File: src/rtl/seg7_readback.sv
// seg7_readback
//   Watches a multiplexed 7-segment display bus. A position is latched only
//   after the {position, segments, decimal point} sample has held still for
//   STABLE_CYCLES consecutive clocks. The latched pattern is decoded to BCD
//   and stored per position for read-back.
//
// Ports
//   clk          : single clock, rising edge
//   reset        : asynchronous, active-low
//   enable       : capture enable (0 = idle, stored entries retained)
//   seg7_sel     : display position currently driven (0..7)
//   seg7_in      : segments a..g on bit6..bit0, active-high
//   dpt_in       : decimal point for the driven position
//   err_clr      : clears seg_err (a simultaneous illegal latch wins)
//   rd_sel       : read-back position
//   rd_bcd       : stored BCD at rd_sel, one-cycle latency
//   rd_valid     : stored entry at rd_sel holds a decoded digit
//   rd_dpt       : stored decimal point at rd_sel
//   digit_strobe : one-cycle pulse per latch event
//   strobe_pos   : position of the latest latch
//   strobe_bcd   : decoded value of the latest latch (F = blank/illegal)
//   seg_err      : sticky illegal-pattern flag
module seg7_readback #(
  parameter int STABLE_CYCLES = 4
) (
  input  logic       clk,
  input  logic       reset,
  input  logic       enable,
  input  logic [2:0] seg7_sel,
  input  logic [6:0] seg7_in,
  input  logic       dpt_in,
  input  logic       err_clr,
  input  logic [2:0] rd_sel,
  output logic [3:0] rd_bcd,
  output logic       rd_valid,
  output logic       rd_dpt,
  output logic       digit_strobe,
  output logic [2:0] strobe_pos,
  output logic [3:0] strobe_bcd,
  output logic       seg_err
);

  typedef enum logic [1:0] {
    IDLE  = 2'd0,
    TRACK = 2'd1,
    HOLD  = 2'd2
  } state_t;

  localparam logic [7:0] CNT_MAX   = 8'(STABLE_CYCLES);
  localparam logic [7:0] CNT_LATCH = 8'(STABLE_CYCLES - 1);

  // Decode result packed as {bcd[3:0], legal, blank}. Blank carries bcd 0
  // and illegal carries bcd F so both can be stored without further muxing.
  function automatic logic [5:0] decode_seg(input logic [6:0] seg);
    logic [5:0] d;
    d = {4'hF, 2'b00};
    case (seg)
      7'b1111110: d = {4'd0, 2'b10};
      7'b0110000: d = {4'd1, 2'b10};
      7'b1101101: d = {4'd2, 2'b10};
      7'b1111001: d = {4'd3, 2'b10};
      7'b0110011: d = {4'd4, 2'b10};
      7'b1011011: d = {4'd5, 2'b10};
      7'b1011111: d = {4'd6, 2'b10};
      7'b1110000: d = {4'd7, 2'b10};
      7'b1111111: d = {4'd8, 2'b10};
      7'b1111011: d = {4'd9, 2'b10};
      7'b0000000: d = {4'd0, 2'b01};
      default:    d = {4'hF, 2'b00};
    endcase
    return d;
  endfunction

  logic [10:0] w_smp;
  logic [10:0] r_s_p0;
  logic        w_change;
  state_t      r_state;
  state_t      w_state_nxt;
  logic [7:0]  r_cnt;
  logic [7:0]  w_cnt_nxt;
  logic        w_latch;
  logic [5:0]  w_dec;
  logic        w_illegal;
  logic [5:0]  r_entry [8];

  // A change is the incoming sample differing from the held one, so the
  // counter restarts on the same edge that first samples new input.
  assign w_smp     = {seg7_sel, seg7_in, dpt_in};
  assign w_change  = (w_smp != r_s_p0);
  assign w_latch   = enable && (r_state == TRACK) && !w_change && (r_cnt == CNT_LATCH);
  assign w_dec     = decode_seg(r_s_p0[7:1]);
  assign w_illegal = !w_dec[1] && !w_dec[0];

  always_comb begin
    w_state_nxt = r_state;
    case (r_state)
      IDLE:    if (enable) w_state_nxt = TRACK;
      TRACK:   if (w_latch) w_state_nxt = HOLD;
      HOLD:    if (w_change) w_state_nxt = TRACK;
      default: w_state_nxt = IDLE;
    endcase
    if (!enable) w_state_nxt = IDLE;
  end

  always_comb begin
    w_cnt_nxt = r_cnt;
    if (w_change || (r_state == IDLE)) begin
      w_cnt_nxt = 8'd0;
    end else if ((r_state == TRACK) && (r_cnt != CNT_MAX)) begin
      w_cnt_nxt = r_cnt + 8'd1;
    end
  end

  // Stage p0: sample register, FSM and stability counter
  always_ff @(posedge clk or negedge reset) begin
    if (!reset) begin
      r_s_p0  <= '0;
      r_state <= IDLE;
      r_cnt   <= '0;
    end else begin
      r_s_p0  <= w_smp;
      r_state <= w_state_nxt;
      r_cnt   <= w_cnt_nxt;
    end
  end

  // Stage p1: entry store, strobe outputs, error flag and read-back port
  always_ff @(posedge clk or negedge reset) begin
    if (!reset) begin
      for (int i = 0; i < 8; i++) r_entry[i] <= '0;
      rd_bcd       <= '0;
      rd_valid     <= 1'b0;
      rd_dpt       <= 1'b0;
      digit_strobe <= 1'b0;
      strobe_pos   <= '0;
      strobe_bcd   <= '0;
      seg_err      <= 1'b0;
    end else begin
      // Read sees the pre-write contents when the same position is written.
      rd_bcd       <= r_entry[rd_sel][5:2];
      rd_valid     <= r_entry[rd_sel][1];
      rd_dpt       <= r_entry[rd_sel][0];
      digit_strobe <= w_latch;
      if (w_latch) begin
        r_entry[r_s_p0[10:8]] <= {w_dec[5:2], w_dec[1], r_s_p0[0]};
        strobe_pos            <= r_s_p0[10:8];
        strobe_bcd            <= w_dec[1] ? w_dec[5:2] : 4'hF;
      end
      if (w_latch && w_illegal) begin
        seg_err <= 1'b1;
      end else if (err_clr) begin
        seg_err <= 1'b0;
      end
    end
  end

endmodule
File: config.mk
export PLATFORM = ihp-sg13g2
export DESIGN_NAME = seg7_readback
export DESIGN_NICKNAME = d
export VERILOG_FILES = /design/src/rtl/seg7_readback.sv
export SDC_FILE = /design/constraint.sdc
export NUM_CORES = 1
export LEC_CHECK = 0
export ABC_AREA = 1
export BUFFER_PORTS_ARGS = -buffer_cell sg13g2_buf_2
export CORE_AREA = 18 18 160 163
export DETAILED_ROUTE_END_ITERATION = 10
export DIE_AREA = 0 0 178 181
export GPL_TIMING_DRIVEN = 0
export SLEW_MARGIN = 40
export SYNTH_ARGS = -nofsm -noshare
export SYNTH_HDL_FRONTEND = slang
export SYNTH_SLANG_ARGS = --single-unit
File: constraint.sdc
create_clock -name clk -period 4.15 [get_ports clk]
set_input_delay 1.0375 -clock clk [delete_from_list [all_inputs] [get_ports clk]]
set_output_delay 1.0375 -clock clk [all_outputs]
set_load 0.005 [all_outputs]
==> summary.md <==
| Metric | Value |
|---|---|
| Max-fanout violation count | 1 |
| Clock skew after layout | between 0.006 and 0.007 ns |
| Buffers and inverters on the worst path | 4 |
| Worst-case setup slack after placement | 1.64 ns |
| Type of the worst min-delay path | reg2reg |
| PD cells | 224 mW/mm² |
| Multiplexer share of the synthesized area | 0.0162 |
| Routability congestion estimate from global placement | 0.483 |
| Number of placed I/O pins | 33 |
| Area of the die | 0.0322 mm² |
| Prevailing post-synth register cell | sg13g2_dfrbpq_1 |
| Type of the worst setup path | in2reg |
| Clock insertion delay at the later pin of the skew report | slightly below 0.3 ns |
| Max-capacitance violation count | 0 |
| Count of warnings emitted by yosys | 1 |
| Final setup violation count | 0 |
| Count of TritonRoute iterations in the first routing pass | 4 |
| Required time worst endpoint | 4.33 ns |
| Placeable core region | 0.0203 mm² |
| Static leakage | 751 nW |
| Cts repair resizes | 0 |
| Source of the worst hold timing path | strobe_pos[2]$_DFFE_PN0P_ |
| Time the final worst path needs with I/O delays and setup | about 2.2 ns |
| Compound-gate portion of the synthesized area | 0.0700 |
| Standard-cell rows | 38 |
| Worst Hold Margin | between 0.2 and 0.3 ns |
| Average wire per cell in the routed design | 24.0 µm |
| Fraction of the cycle the final worst path needs | 0.535 |
| Post-CTS setup repair buffer count | 0 |
| Largest voltage drop on the vdd net | 2.82 mV |
| Unrepaired setup endpoints after global routing | no |
| Max_slew headroom | 0.879 |
| Slew of the pin with the lowest slew margin | 0.303 ns |
| Final antenna-violating net count | 0 |
| Critical Path Fanout Max | 8 |
| Fraction of synthesized cell area in xor and xnor cells | 0.0240 |
| Number of hold-repair buffers added at the cts stage | 0 |
| Largest net degree at the start of global routing | 17 |
| R2R cell count | 13 |
| Origin of the critical flop-to-flop path | r_s_p0[0]$_DFF_PN0_ |
| Fraction of layout instances using a drive strength above 1 | 0.168 |
| Wire length of the first global-routing pass | about 23 mm |
| Sum of overflow across all layers after global routing | 0 |
| Proportion of netlist area held by the largest area contributor | 0.524 |
| Total area of multi-input combinational cells | between 0.003 and 0.004 mm² |
| Gate count of the mapped netlist | between 500 and 600 |
| Via count | 3508 |
| Die Y | 181 µm |
| Post-synthesis cell type count | 29 |
| Fin. Hold Viols | 0 |
| Number of global-route vias before repair | 3609 |
| Post-route cell area | 0.00914 mm² |
| Average size of a mapped cell | 15.2 µm² |
| Simple-Gate Fraction of Synth Area | 0.299 |
| Setup tns final | 0 ns |
| Critical Path Max Stage Delay | 0.28 ns |
| Category of the worst setup path launch point | input pin |
| Synthesized Nets | ~530 |
| Count of cell instances traversed by the critical path | 11 |
| H-Tree Level Count | 4 |
| Number of clock buffers inserted by TritonCTS | 17 |
| Synth cell count leaders | sg13g2_nand2_1 (160), sg13g2_dfrbpq_1 (84), sg13g2_nor2_1 (43) |
| Net count of the finished layout | 610 |
| Area grow syn2layout | 16.4% |
| Tap cell instance count | 0 |
| Register area share after synthesis | 0.524 |
| X dimension of the die | 178 µm |
| Antenna violations before repair | 0 |
| Failing checks | max-fanout violations |
| Cell chosen for the clock root | sg13g2_buf_8 |
| Data arrival time of the critical path | 2.39 ns |
| Launch point of the critical path | enable |
| Number of design-rule violations left by the first detailed-router iteration | 175 |
| Number of remaining DRC errors | 0 |
| Max Slew Vio Count | 0 |
| CTS tree | done |
| Number of instances on the worst hold path | 2 |
| Outcome | finished, violations left |
| Most area-consuming cells after synthesis | sg13g2_dfrbpq_1 (52%), sg13g2_nand2_1 (15%), sg13g2_o21ai_1 (4.5%) |
| Filler Cells Inserted | 1229 |
| Post-detailed-placement cell area | 0.00833 mm² |
| Routed wire length | 14.4 mm |
| Clock buffer depth | 2 |
| Clk pin slew, worst setup/hold paths | 0.03 ns |
| Largest area contributor in the synthesized netlist | sg13g2_dfrbpq_1 |
| Fin worst setup slack | around 1.9 ns |
| Initial Util | 0.386 |
| Detail-routed via count per cell | between 5 and 6 |
| Most common cell type on the critical path | sg13g2_nand2_2 |
| List of cells traversed by the critical path | buf_2 -> nand3_1 -> nor2_2 -> nand2_2 -> nor3_2 -> buf_8 -> buf_1 -> nand3_1 -> buf_4 -> nand2_2 -> nand2_2 |
| Sinks on Clock Net | 84 |
| Number of flip-flops and latches in the synthesized netlist | 84 |
| Category of the worst setup path capture point | register |
| Main combinational cell family by area after synthesis | simple AND/OR/NAND/NOR gates |
| Leading cell type by number of instances after synthesis | sg13g2_nand2_1 |
| Total power after layout | 2.05 mW |
| Flip-flop and latch area | 0.00412 mm² |
| Synthesized area | 0.00785 mm² |
| Critical-path cell with the highest stage delay | sg13g2_nor3_2 |
| Family with the most delay on the worst path | simple AND/OR/NAND/NOR gates |
| Setup slack of the most critical reg-to-reg path | 2.27 ns |
| Upper clock frequency limit | 0.451 GHz |
| Count of buffers inserted at the top-level ports | 30 |
| Global router's overall resource usage | 0.0630 |
| Antenna diodes | 0 |
| Hpwl dp | 10.9 mm |
## path summary, 6_finish.rpt
path,to
max,r_entry[16]$_DFFE_PN0P_
min,strobe_pos[2]$_DFFE_PN0P_
max reg2reg,r_entry[16]$_DFFE_PN0P_
min reg2reg,strobe_pos[2]$_DFFE_PN0P_
max in group asynchronous,digit_strobe$_DFF_PN0_
min in group asynchronous,r_s_p0[9]$_DFF_PN0_
## cell families after synthesis
group,Yosys count
AOI/OAI and AO/OA,60
xor gates and xnor gates,13
buffers and inverters,65
DFF,84
muxes,7
and+or+nand+nor,286
## per-stage QoR
step            util  std cells
6_report       0.450        602
5_1_grt        0.450        602
4_1_cts        0.450        602
3_5_place_dp   0.409        573
3_3_place_gp   0.399        545
2_1_floorplan      -        515
## tightest hold or removal path, stage by stage, from the launching register on
cell and delay, ns:
sg13g2_dfrbpq_1 0.17, sg13g2_nand2_1 0.04, sg13g2_o21ai_1 0.04
## power by group
group	internal [mW]	switching, mW
sequential	1.10	0.00506
clock	0.585	0.263
combinational	0.0348	0.0569
## layer usage
| layer | vias to the layer above | global-route usage | routed length, µm |
|---|---|---|---|
| Metal3 | 47 | 0.103 | 6570 |
| Metal1 | 1853 | - | - |
| Metal4 | 0 | 0 | 285 |
| Metal2 | 1608 | 0.154 | 7580 |
| Metal5 | - | 0 | 0 |
## cells in the final DEF, fill, tap and decap left out
cell,n
sg13g2_buf_8,6
sg13g2_nor2b_2,9
sg13g2_inv_2,1
sg13g2_nor4_1,1
sg13g2_buf_4,3
sg13g2_inv_1,49
sg13g2_o21ai_1,39
sg13g2_nor3_1,6
sg13g2_a22oi_1,3
sg13g2_nand4_1,5
sg13g2_a21oi_1,18
sg13g2_buf_2,31
sg13g2_nor2b_1,4
sg13g2_buf_1,45
sg13g2_xor2_1,2
sg13g2_nand2b_1,3
sg13g2_nand2_2,31
sg13g2_and2_1,3
sg13g2_buf_16,16
sg13g2_nor2_2,1
sg13g2_nand2_1,160
sg13g2_xnor2_1,11
sg13g2_mux2_1,7
sg13g2_nor2_1,43
sg13g2_nand3_1,17
sg13g2_dfrbpq_1,84
sg13g2_nor3_2,1
sg13g2_nand3b_1,1
sg13g2_inv_8,1
sg13g2_nor4_2,1
## state kept, by name, summed over array words and instances, names as in the netlist
register	count
r_entry	48
strobe_pos	3
r_s_p0	11
digit_strobe	1
rd_dpt	1
rd_bcd	4
seg_err	1
r_state	2
r_cnt	8
rd_valid	1
strobe_bcd	4
## area by class of cell
cell class	instances	area share
inverter	39	0.0248
multi-input combinational	366	0.352
sequential	84	0.450
buffer	26	0.0321
timing repair buffer	58	0.0520
clock inverter	12	0.00714
clock buffer	17	0.0820
No activity file was read; power rests on OpenSTA's default activity.
